`config.mk`:
```
export PLATFORM = ihp-sg13g2
export DESIGN_NAME = sd_decimator
export DESIGN_NICKNAME = d
export VERILOG_FILES = /design/src/rtl/sd_decimator.sv
export SDC_FILE = /design/constraint.sdc
export NUM_CORES = 1
export LEC_CHECK = 0
export BUFFER_PORTS_ARGS = -buffer_cell sg13g2_buf_2
export CAP_MARGIN = 5
export CELL_PAD_IN_SITES_DETAIL_PLACEMENT = 0
export CELL_PAD_IN_SITES_GLOBAL_PLACEMENT = 1
export CORE_UTILIZATION = 30
export CTS_CLUSTER_SIZE = 8
export DETAILED_ROUTE_END_ITERATION = 6
export PLACE_DENSITY_LB_ADDON = 0.1
export SETUP_SLACK_MARGIN = 0.15
export SYNTH_ARGS = -nofsm -noshare
export SYNTH_HDL_FRONTEND = slang
export SYNTH_SLANG_ARGS = --single-unit
```
`constraint.sdc`:
```
create_clock -name clk -period 7.75 [get_ports clk]
set_input_delay 1.1625 -clock clk [delete_from_list [all_inputs] [get_ports clk]]
set_output_delay 1.1625 -clock clk [all_outputs]
set_load 0.02 [all_outputs]
```
`src/rtl/sd_decimator.sv`:
```
// sd_decimator: maps a 3-bit sigma-delta bitstream to a +/-1 sum and decimates it with a 2nd-order CIC.
// Build macro SD_DECIM_HOLD_EN: on overrun keep the held sample (oldest-wins) instead of overwriting it.
module sd_decimator #(
    parameter int BITWIDTH = 32,
    parameter int DECIM = 64,
    parameter int CNTW = 16
) (
    input  logic                clk,
    input  logic                reset,
    input  logic [2:0]          sd_in,
    input  logic                in_valid,
    input  logic                clr_overrun,
    output logic [BITWIDTH-1:0] sample_out,
    output logic                out_valid,
    input  logic                out_ready,
    output logic                overrun,
    output logic [CNTW-1:0]     phase
);
`ifdef SD_DECIM_HOLD_EN
    localparam bit HOLD = 1'b1;
`else
    localparam bit HOLD = 1'b0;
`endif
    typedef enum logic {EMPTY, FULL} state_t;
    state_t state, state_nx;
    logic [1:0] ones;
    logic [BITWIDTH-1:0] x, int1, int2, int2_nx, s_d, c1, c1_d, c2;
    logic ev, load, set_ov;
    // Input mapping, comb stage arithmetic and output-stage decisions
    always_comb begin
        ones = {1'b0, sd_in[0]} + {1'b0, sd_in[1]} + {1'b0, sd_in[2]};
        x = BITWIDTH'(3) - BITWIDTH'({ones, 1'b0});
        int2_nx = int2 + int1;
        c1 = int2_nx - s_d;
        c2 = c1 - c1_d;
        ev = in_valid && (phase == CNTW'(DECIM - 1));
        set_ov = ev && state == FULL && !out_ready;
        load = ev && (state == EMPTY || out_ready || !HOLD);
        state_nx = ev ? FULL : (state == FULL && out_ready) ? EMPTY : state;
    end
    // Integrators, phase counter and comb delays advance on accepted inputs
    always_ff @(posedge clk) begin
        if (!reset) begin
            int1 <= '0;
            int2 <= '0;
            s_d <= '0;
            c1_d <= '0;
            phase <= '0;
        end else if (in_valid) begin
            int1 <= int1 + x;
            int2 <= int2_nx;
            phase <= ev ? '0 : phase + CNTW'(1);
            if (ev) begin
                s_d <= int2_nx;
                c1_d <= c1;
            end
        end
    end
    // Output holding register, state and sticky overrun flag (set beats clear)
    always_ff @(posedge clk) begin
        if (!reset) begin
            state <= EMPTY;
            sample_out <= '0;
            overrun <= 1'b0;
        end else begin
            state <= state_nx;
            if (load) sample_out <= c2;
            overrun <= set_ov ? 1'b1 : clr_overrun ? 1'b0 : overrun;
        end
    end
    assign out_valid = (state == FULL);
endmodule

```
Word level (Yosys, flattened, before mapping)
Cells that the tools add are included.
Word-level totals
  memories: 0
  latch bits: 0
  output and inout bits: 50
  register bits: 178
  bits in read-only memories: 0
  RAM bits: 0
Operators by class
  div/mod/pow operators: 0
  multiply operators: 0
  muxes and demuxes: 5
  $lt $le $gt $ge: 0
  reduce and logical (&&, ||, !) cells: 8
  equality and inequality tests: 1
  $add $sub $neg: 8
  shifts and indexed selects: 0
  bitwise operators: 0
Operators by type and width (count)
  $add A32 B32 Y32: 2
  $sub A32 B32 Y32: 2
  $add A16 B1 Y16 const B: 1
  $eq A16 B6 Y1 const B: 1
  $mux W16: 1
  $logic_and A1 B1 Y1: 4
  $mux W1: 4
  $reduce_bool A2 Y1: 2
  $sub A2 B3 Y4 const A: 1
  $add A1 B1 Y2: 1
  $add A2 B1 Y2: 1
  $reduce_and A2 Y1: 1
  $logic_not A1 Y1: 1

Longest topological paths before layout
Gate-level depths: netlist (run 1).
  depth in word-level cells: 5
  mapped depth: 39
  gate-level depth less buffers: 27

Worst setup path before layout (run 1)
Ideal clock, no wire load.
  kind: reg-to-reg
  from: reg int2[0]
  to: reg sample_out[31]
  stages on the path, launching flop included: 39
  clock period less this slack: 4.431 ns
  setup time: 0.125 ns
  arrival: 4.307 ns
  slack: 3.319 ns
  path buffers: 11
  cells stage by stage: dfrbpq_1 > buf_16 > a22oi_1 > buf_4 > o21ai_1 > buf_4 > a221oi_1 > buf_8 > a21o_2 > buf_8 > a22oi_1 > nor4_2 > a21oi_2 > or2_1 > buf_4 > nor4_2 > or2_1 > buf_8 > [... 3 more ...] > a221oi_1 > a221oi_1 > o21ai_1 > buf_4 > a221oi_1 > or3_1 > buf_8 > a221oi_1 > nand4_1 > nand3_1 > buf_8 > a21oi_1 > nor2_2 > nand3_1 > a21o_2 > a221oi_1 > nor4_2 > a21oi_2
Between the ends
  word-level cells in the longest chain between the ends: 3
RTL lines
  start, declared: RTL line 27  | logic [BITWIDTH-1:0] x, int1, int2, int2_nx, s_d, c1, c1_d, c2;
  start signal, assigned: RTL line 51  | int2 <= int2_nx;
  $add A32 B32 Y32: RTL line 33  | int2_nx = int2 + int1;
  $sub A32 B32 Y32: RTL line 34  | c1 = int2_nx - s_d;
  $sub A32 B32 Y32: RTL line 35  | c2 = c1 - c1_d;
  end signal, assigned: RTL line 63  | sample_out <= '0;
  end signal, assigned: RTL line 67  | if (load) sample_out <= c2;
  end, declared: RTL line 13  | output logic [BITWIDTH-1:0] sample_out,
No other way between the ends.
A chain may end at the register's enable or synchronous reset.

Worst setup path after layout (run 1)
  from: reg int1[1]
  to: reg sample_out[31]
Between the ends
  word-level cells in the longest chain between the ends: 3
RTL lines
  start, declared: RTL line 27
  start signal, assigned: RTL line 50  | int1 <= int1 + x;
  $add A32 B32 Y32: RTL line 33
  $sub A32 B32 Y32: RTL line 34
  $sub A32 B32 Y32: RTL line 35
No other way between the ends.

==> metrics.txt, run 1 <==
fin worst setup slack 2112 ps; crit path DAT 5820 ps; Synth warnings 1; Int Pwr 2.537 mW; count of cell types in the netlist 39; DP Worst Slack 2061 ps; final net count 2273; Die Y 338.7 um; Non-Filler Instances 2277; WL Metal3 26.55 mm; r2r setup slk 2110 ps; total power 3.446 mW; CTS tree done; most common cell after layout, fill and taps aside nor2_1; VDD IR-drop max 0.005461 V; post-layout min period 5638 ps; drc violations 0; Tap Cells 0; CP Data Required Time 7930 ps; CTS Buffer Depth 3; drt first-iter violations 520; worst-path cell with the longest stage delay xnor2_1; Final period util 72.74%; GRT overflow 0; Max-slew headroom 79.47%; most used cell, CP nand4_1; fmax 177.4 MHz; Core Area 0.09059 mm^2; TNS Setup 0 ps; initial core utilization 30.54%; max cap viols 0; setup bufs post-CTS 0; GPL Wtd Cong 0.4618; H-Tree Depth 5; DR WL Metal4 491 um; Post-Route Utilization 33.29%; number of fill cells 6096; status complete, but fails checks; Root Buffer Master buf_16; Hold Crit Class reg -> reg; switch share 26.26%; DR vias/cell 5.810; GRT Total Usage 6.312%; initial antenna violation count 0; DRT Pass-1 Iters 4; R2R Path End sample_out[31]$_SDFFE_PN0P_; worst reg2reg path depth 29; largest net degree at the start of global routing 17; Worst-Skew Late Latency 310 ps; RSZ-0062 raised after global routing false; WL Metal2 27.66 mm; antenna-violating nets left 0; total CTS buffers 49; share of layout cells above drive strength 1 6.675%; CP top delay family compound AO/OA/AOI/OAI gates; fin. max-slew vios 0; Mapped Area 0.02767 mm^2; Leak 3891 nW; final setup vio count 0; Seq/Total Area, Yosys 31.52%; # resized after CTS 0; Comb pwr share 22.6%; Buf/Inv on CP 2; # IOs 58; Area Overhead vs Synth 9.004%; endpoints failing hold 0; drt total wl 54.70 mm; ys flop type dfrbpq_1; worst-path maximum fanout 8; commonest non-fill, non-tap cells in the layout 323 x nor2_1, 199 x nand2_1, 182 x a21oi_1; Clock Sinks 178; kind of critical path reg -> reg; worst r2r src int1[1]$_SDFFE_PN0P_; Antenna diodes 0; Clock Pin Slew Worst Setup and Hold Paths 20 ps; Net Sw Power 0.9048 mW; row cnt 79; HP Start sample_out[5]$_SDFFE_PN0P_; Worst Skew 13.51 ps; part of the power in the clock network 37.9%; Synth Register Bits 178; via count 13230; max-fanout violation count 1; DIE AREA 0.1147 mm^2; crit-path max cell delay 460 ps; failing checks max-fanout violations; first-pass GRT wire length 86.93 mm; Flop pwr share 39.5%; post-DR wirelength/cell 24.02 um; Pwr Density 114.3 mW/mm^2; Worst Hold End sample_out[5]$_SDFFE_PN0P_; Hold Buf Count CTS 0; syn avg cell area 13.00 um^2; Die Wd 338.7 um; Slew @ Worst Pin 514.7 ps; Hold Path Stages 2; number of global-route vias before repair 13820; Port Buffers 57; Mapped Cells 2128; crit start category flip-flop; placed cells 2214; Worst setup EP type flip-flop; DP HPWL 42.87 mm
[cells in the mapped netlist, types with 8 or more instances]
library cell | number | area [um^2]
nor2_1 | 323 | 2344
nand2_1 | 199 | 1444
a21oi_1 | 182 | 1651
xnor2_1 | 181 | 2627
dfrbpq_1 | 178 | 8720
buf_1 | 173 | 1256
o21ai_1 | 107 | 970.7
nor3_1 | 94 | 852.8
nand3_1 | 71 | 644.1
inv_1 | 70 | 381.0
buf_2 | 58 | 526.2
xor2_1 | 57 | 827.4
or2_1 | 47 | 426.4
and2_1 | 33 | 299.4
nand4_1 | 33 | 359.3
a21o_1 | 32 | 406.4
a22oi_1 | 32 | 347.2
nand2b_1 | 30 | 272.2
a221oi_1 | 27 | 391.9
buf_4 | 24 | 348.4
nor4_1 | 24 | 261.3
nor2b_1 | 21 | 190.5
and3_1 | 18 | 228.6
mux2_1 | 16 | 290.3
a21oi_2 | 14 | 203.2
nor4_2 | 14 | 304.8
or3_1 | 13 | 165.1
buf_8 | 11 | 259.5
nand3b_1 | 11 | 139.7
nor2_2 | 8 | 87.09
[cells by family (layout without fill, tap and decap cells)]
logic type / count (synthesis) / after routing / share of synthesized area (%)
compound gates: 398 / 398 / 14.56
xor+xnor: 238 / 238 / 12.49
buf+inv: 338 / 310 / 10.34
flops: 178 / 178 / 31.52
mux: 16 / 16 / 1.049
other cells: 1 / 178 / 0.02623
simple gates: 959 / 959 / 30.01
[metal layers]
metal   share of wire [%]  track usage (%)
Metal5                  0                0
Metal4               0.90                0
Metal3                 49            11.36
Metal2                 51            14.08
[power groups by stage]
stage               Clock, mW  Sequential [mW]  Combinational (mW)
global route             1.38             1.37               0.885
CTS                      1.34             1.36               0.789
global placement            0             1.37               0.779
detailed placement          0             1.37               0.786
floorplan                   0             1.33               0.727
finish                   1.31             1.36               0.780
[through the flow]
step | hold WS, ps | cell area [um^2]
CTS | 294.3 | 30160
detailed placement | 288.0 | 27860
global route | 309.0 | 30160
floorplan | 277.7 | 28950
global placement | 284.9 | 27860
finish | 291.0 | 30160
[worst max path at each step]
stage,start,end,slack (ps),depth (start not counted)
2_1_floorplan,int2[0]$_SDFFE_PN0P_,sample_out[31]$_SDFFE_PN0P_,3320,38
3_3_place_gp,int1[1]$_SDFFE_PN0P_,sample_out[31]$_SDFFE_PN0P_,2180,28
3_5_place_dp,int1[1]$_SDFFE_PN0P_,sample_out[31]$_SDFFE_PN0P_,2060,27
4_1_cts,int1[1]$_SDFFE_PN0P_,sample_out[31]$_SDFFE_PN0P_,2050,27
5_1_grt,int1[1]$_SDFFE_PN0P_,sample_out[31]$_SDFFE_PN0P_,1410,29
6_report,int1[1]$_SDFFE_PN0P_,sample_out[31]$_SDFFE_PN0P_,2110,29
[area by class of cell]
type | instances | area, um^2 | share of cell area, %
Inverter | 70 | 381.0 | 1.263
Multi-Input combinational cell | 1611 | 16080 | 53.31
Clock buffer | 49 | 2223 | 7.370
Tie cell | 178 | 1292 | 4.284
Timing Repair Buffer | 177 | 1388 | 4.603
Sequential cell | 178 | 8720 | 28.92
Clock inverter | 14 | 76.20 | 0.2527
[sequential cells by signal (all words and copies together) (netlist names)]
name / cells
c1_d: 32
int1: 32
int2: 32
s_d: 32
sample_out: 32
phase: 16
out_valid: 1
overrun: 1
[worst reg2reg max path: cells and delay by family (launching register included)]
kind | cells | stage delay [ps]
compound gates | 12 | 2550
buf+inv | 2 | 360
simple gates | 13 | 1720
xor+xnor | 2 | 590
flops | 1 | 280
No activity file was read; power rests on OpenSTA's default activity.
==> run 2: changes to the inputs <==
==> constraint.sdc (replaced) <==
create_clock -name clk -period 5.05 [get_ports clk]
set_input_delay 0.7575 -clock clk [delete_from_list [all_inputs] [get_ports clk]]
set_output_delay 0.7575 -clock clk [all_outputs]
set_load 0.02 [all_outputs]
==> metrics.txt, run 2 (same netlist as run 1, synthesis figures left out) <==
Tap Cells 0 (unchanged); largest net degree at the start of global routing 17 (unchanged); initial core utilization 30.54% (unchanged); worst-path maximum fanout 8 (unchanged); crit path DAT 4780 ps (-1040 ps); RSZ-0062 raised after global routing true; Area Overhead vs Synth 14.72%; Root Buffer Master buf_16; Final period util 90.94% (+18 points); final hold slack 287.4 ps (-3.587 ps); antenna-violating nets left 0 (unchanged); max cap viols 0 (unchanged); global routing Metal2 resource utilization 14.13% (+0.051 points); r2r setup slk 460 ps (-1650 ps); drt first-iter violations 615 (+18%); Leak 3790 nW (-2.6%); first-pass GRT wire length 88.73 mm (+2.1%); Pwr Density 171.2 mW/mm^2 (+50%); worst r2r src int1[1]$_SDFFE_PN0P_; H-Tree Depth 5 (unchanged); most common cell after layout, fill and taps aside nor2_1; crit-path max cell delay 240 ps (-220 ps); WL Metal2 28.07 mm (+1.5%); Core Area 0.09059 mm^2 (unchanged); Slew @ Worst Pin 823.3 ps (+308.6 ps); CP Data Required Time 5230 ps (-2700 ps); Antenna diodes 0 (unchanged); Port Buffers 57 (unchanged); final net count 2436 (+7.2%); GPL Wtd Cong 0.4620 (about the same); Die Wd 338.7 um (unchanged); Clock Pin Slew Worst Setup and Hold Paths 20 ps (about the same); status complete, but fails checks; worst reg2reg path depth 34 (+17%); most used cell, CP nand4_1; Hold Path Stages 2 (unchanged); Hold Crit Class reg -> reg; fin. max-slew vios 0 (unchanged); endpoints failing hold 0 (unchanged); DP HPWL 43.27 mm (+0.93%); R2R Path End sample_out[31]$_SDFFE_PN0P_; initial antenna violation count 0 (unchanged); via count 13890 (+5.0%); row cnt 79 (unchanged); post-DR wirelength/cell 23.05 um (-4.0%); drc violations 0 (unchanged); total power 5.435 mW (+58%); Max-slew headroom 67.16% (-12 points); VDD IR-drop max 0.004333 V (-21%); failing checks max-fanout violations; CTS Buffer Depth 3 (unchanged); # IOs 58 (unchanged); WL Metal3 27.58 mm (+3.9%); GRT overflow 0 (unchanged); Metal4 usage 0% (unchanged); Die Y 338.7 um (unchanged); drt total wl 56.25 mm (+2.8%); Worst-Skew Late Latency 310 ps (about the same); placed cells 2266 (+2.3%); post-layout min period 4592 ps (-1045 ps); Worst Hold End sample_out[25]$_SDFFE_PN0P_; share of layout cells above drive strength 1 9.672% (+3.0 points); number of global-route vias before repair 14280 (+3.4%); Metal3 Track Usage GR 11.68% (+0.32 points); GRT Max-Usage Layer Metal2; worst-path cell with the longest stage delay or4_1; post-route cell area 0.03174 mm^2 (+5.2%); number of fill cells 6113 (+0.28%); Worst setup EP type flip-flop; commonest non-fill, non-tap cells in the layout 319 x nor2_1, 238 x buf_1, 196 x nand2_1; fmax 217.8 MHz (+23%); DR WL Metal4 605 um (+23%); final setup vio count 0 (unchanged); GRT Total Usage 6.414% (+0.10 points); DR vias/cell 5.692 (-2.0%); kind of critical path reg -> reg; Post-Route Utilization 35.04% (+1.7 points); placed inst area 0.02827 mm^2 (+1.5%); DIE AREA 0.1147 mm^2 (unchanged); Non-Filler Instances 2440 (+7.2%); max-fanout violation count 1 (unchanged); total CTS buffers 49 (unchanged); HP Start sample_out[25]$_SDFFE_PN0P_; Hold Buf Count CTS 0 (unchanged); CTS tree done; Clock Sinks 178 (unchanged); DRT Pass-1 Iters 4 (unchanged); Worst Skew 8.709 ps (-4.796 ps); crit start category flip-flop
-- run 2: critical path, delay by kind of cell, from the launching register on --
kind | cells | cell delay (ps)
xor gates and xnor gates | 1 | 100
DFF | 1 | 200
buffers and inverters | 7 | 820
and+or+nand+nor | 13 | 1760
AOI/OAI and AO/OA | 13 | 1580
-- run 2: layout make-up --
cell class              instances  area, um^2  share of cell area, %
flip-flops and latches        178        8727                  27.50
clock inverters                14       76.20                 0.2401
multi-input cells            1611       16300                  51.35
clock buffers                  49        2223                  7.003
inverters                      70       381.0                  1.200
tie cells                     178        1292                  4.070
repair buffers                340        2742                  8.638
-- run 2: per-stage QoR --
step | setup slack, ps | TNS [ps]
floorplan | 618.6 | 0
global placement | 77.11 | 0
detailed placement | -73.89 | -73.89
CTS | 151.4 | 0
global route | 82.56 | 0
finish | 457.7 | 0
-- run 2: worst max path at each step --
stage / startpoint / to / slack, ps
2_1_floorplan: int2[0]$_SDFFE_PN0P_ / sample_out[31]$_SDFFE_PN0P_ / 620
5_1_grt: int1[1]$_SDFFE_PN0P_ / sample_out[31]$_SDFFE_PN0P_ / 80
4_1_cts: int1[1]$_SDFFE_PN0P_ / sample_out[31]$_SDFFE_PN0P_ / 150
3_3_place_gp: int1[1]$_SDFFE_PN0P_ / sample_out[31]$_SDFFE_PN0P_ / 80
3_5_place_dp: int1[1]$_SDFFE_PN0P_ / sample_out[31]$_SDFFE_PN0P_ / -70
6_report: int1[1]$_SDFFE_PN0P_ / sample_out[31]$_SDFFE_PN0P_ / 460
-- run 2: what timing repair did --
action,4_1_cts,5_1_grt
pin swaps,13,106
setup buffers,14,97
gates resized for setup,3,65
setup endpoints to repair,4,6
-- run 2: metal layers --
metal | up-vias | share of wire, %
Metal5 | - | 0
Metal4 | 0 | 1.1
Metal3 | 103 | 49
Metal2 | 6177 | 50
Metal1 | 7608 | -
-- run 2: power breakdown --
part	total, mW	switching [mW]	internal, mW
sequential	2.09	0.0737	2.02
combinational	1.34	0.773	0.567
clock	2.00	0.587	1.41
==> run 3: changes to the inputs <==
--- a/config.mk
+++ b/config.mk
@@ -9,10 +9,12 @@
 export CAP_MARGIN = 5
 export CELL_PAD_IN_SITES_DETAIL_PLACEMENT = 0
 export CELL_PAD_IN_SITES_GLOBAL_PLACEMENT = 1
+export CORE_MARGIN = 17
 export CORE_UTILIZATION = 30
 export CTS_CLUSTER_SIZE = 8
 export DETAILED_ROUTE_END_ITERATION = 6
 export PLACE_DENSITY_LB_ADDON = 0.1
+export REMOVE_ABC_BUFFERS = 1
 export SETUP_SLACK_MARGIN = 0.15
 export SYNTH_ARGS = -nofsm -noshare
 export SYNTH_HDL_FRONTEND = slang
==> metrics.txt, run 3 (same netlist as run 1, synthesis figures left out) <==
Multi-input gate area 0.01615 mm^2 (-0.92%); fmax 212.9 MHz (-2.2%); crit-path max cell delay 230 ps (about the same); Worst-Skew Late Latency 320 ps (about the same); share of layout cells above drive strength 1 8.831% (-0.84 points); Die Y 337.7 um (-0.30%); most common cell after layout, fill and taps aside nor2_1; Max-slew headroom 72.01% (+4.8 points); Tap Cells 0 (unchanged); # IOs 58 (unchanged); Hold Buf Count CTS 0 (unchanged); CP Data Required Time 5240 ps (about the same); final net count 2408 (-1.1%); post-layout min period 4697 ps (+104.3 ps); Pwr Density 171.6 mW/mm^2 (+0.20%); H-Tree Depth 5 (unchanged); DRT Pass-1 Iters 5 (+1); total CTS buffers 49 (unchanged); TNS Setup 0 ps (unchanged); crit path DAT 4880 ps (+100 ps); drt first-iter violations 496 (-19%); Core Area 0.09059 mm^2 (unchanged); row cnt 79 (unchanged); initial core utilization 30.54% (unchanged); DP HPWL 42.38 mm (-2.1%); CTS Buffer Depth 3 (unchanged); placed inst area 0.02844 mm^2 (+0.57%); failing checks max-fanout violations; final setup vio count 0 (unchanged); GRT overflow 0 (unchanged); register area 0.008729 mm^2 (about the same); post-DR wirelength/cell 22.83 um (-0.98%); kind of critical path reg -> reg; r2r setup slk 350 ps (-100 ps); GRT Total Usage 6.420% (+0.0067 points); Clock Sinks 178 (unchanged); Leak 3812 nW (+0.58%); Slew @ Worst Pin 701.9 ps (-121.4 ps); worst-path maximum fanout 6 (-2); via count 13730 (-1.1%); Final period util 93.00% (+2.1 points); Hold Crit Class reg -> reg; commonest non-fill, non-tap cells in the layout 320 x nor2_1, 213 x buf_1, 199 x nand2_1; number of global-route vias before repair 14270 (-0.077%); VDD IR-drop max 0.003760 V (-13%); Root Buffer Master buf_16; max cap viols 0 (unchanged); worst-path cell with the longest stage delay or3_2; initial antenna violation count 0 (unchanged); first-pass GRT wire length 88.28 mm (-0.50%); max-fanout violation count 1 (unchanged); Worst Skew 16.84 ps (+8.131 ps); fin. max-slew vios 0 (unchanged); RSZ-0062 raised after global routing true; Die Wd 337.7 um (-0.30%); crit start category flip-flop; Area Overhead vs Synth 13.43%; DR vias/cell 5.693 (about the same); Clock Pin Slew Worst Setup and Hold Paths 20 ps (about the same); largest net degree at the start of global routing 17 (unchanged); GPL Wtd Cong 0.4622 (about the same); WL Metal2 28.89 mm (+2.9%); endpoints failing hold 0 (unchanged); drc violations 0 (unchanged); drt total wl 55.06 mm (-2.1%); WL Metal3 25.74 mm (-6.7%); Port Buffers 57 (unchanged); post-route cell area 0.03138 mm^2 (-1.1%); DIE AREA 0.1140 mm^2 (-0.59%); Worst setup EP type flip-flop; antenna-violating nets left 0 (unchanged); DR WL Metal4 431 um (-29%); status complete, but fails checks; CTS tree done; number of fill cells 6107 (-0.098%); Antenna diodes 0 (unchanged)
-- run 3: cell types whose count changed in the layout (fill, tap and decap cells not counted), moves of 3 or more --
cell and delta:
a21oi_1 +5, a21oi_2 -5, buf_1 -25, buf_2 -3, nand2_1 +3, nand2_2 -3, nor3_1 +11, nor3_2 -11
nor4_1 +3, nor4_2 -3
-- run 3: power by group --
group          internal (mW)  total (mW)  switching (mW)
Sequential              2.02        2.09          0.0772
Clock                   1.41        2.00           0.585
Combinational          0.545        1.29           0.744
Total                   3.97        5.38            1.41
-- run 3: layer usage --
layer	part of all wire [%]	global-route usage [%]	vias to the layer above
Metal2	52	14.56	6083
Metal4	0.78	0.03333	0
Metal5	0	0	-
Metal3	47	11.36	100
Metal1	-	-	7548
-- run 3: path summary, 6_finish.rpt --
check                                                  from                          end  cells after the start
worst max-delay path                   int1[1]$_SDFFE_PN0P_  sample_out[31]$_SDFFE_PN0P_                     35
worst min register to register  sample_out[18]$_SDFFE_PN0P_  sample_out[18]$_SDFFE_PN0P_                      2
worst min-delay path            sample_out[18]$_SDFFE_PN0P_  sample_out[18]$_SDFFE_PN0P_                      2
worst max register to register         int1[1]$_SDFFE_PN0P_  sample_out[31]$_SDFFE_PN0P_                     35
-- run 3: layout make-up --
cell class,instances,area share (%)
Clock buffer,49,7.083
Clock inverter,14,0.2428
Inverter,70,1.214
Multi-Input combinational cell,1611,51.46
Sequential cell,178,27.82
Tie cell,178,4.117
Timing Repair Buffer,312,8.071
-- run 3: critical path: cells and delay by family, from the launching register on --
family	cells	cell delay, ps
flops	1	220
compound gates	15	1700
buf+inv	8	890
xor+xnor	2	270
simple gates	10	1470
-- run 3: timing repair --
item	CTS	global route
setup buffers	10	53
pin swaps	9	71
setup endpoints to repair	4	8
resized for setup	1	35
-- run 3: per-stage QoR --
| stage | util, % | std cells | total power, mW | setup slack [ps] | hold slack, ps |
|---|---|---|---|---|---|
| after floorplan | - | 2037 | 3.008 | -533.8 | 277.7 |
| after global placement | 31.39 | 2286 | 3.333 | -47.42 | 281.5 |
| after detailed placement | 31.39 | 2286 | 3.342 | -12.46 | 286.2 |
| after CTS | 34.05 | 2359 | 5.391 | 151.5 | 291.4 |
| after global routing | 34.64 | 2412 | 5.679 | -57.15 | 311.1 |
| final | 34.64 | 2412 | 5.384 | 353.3 | 287.3 |
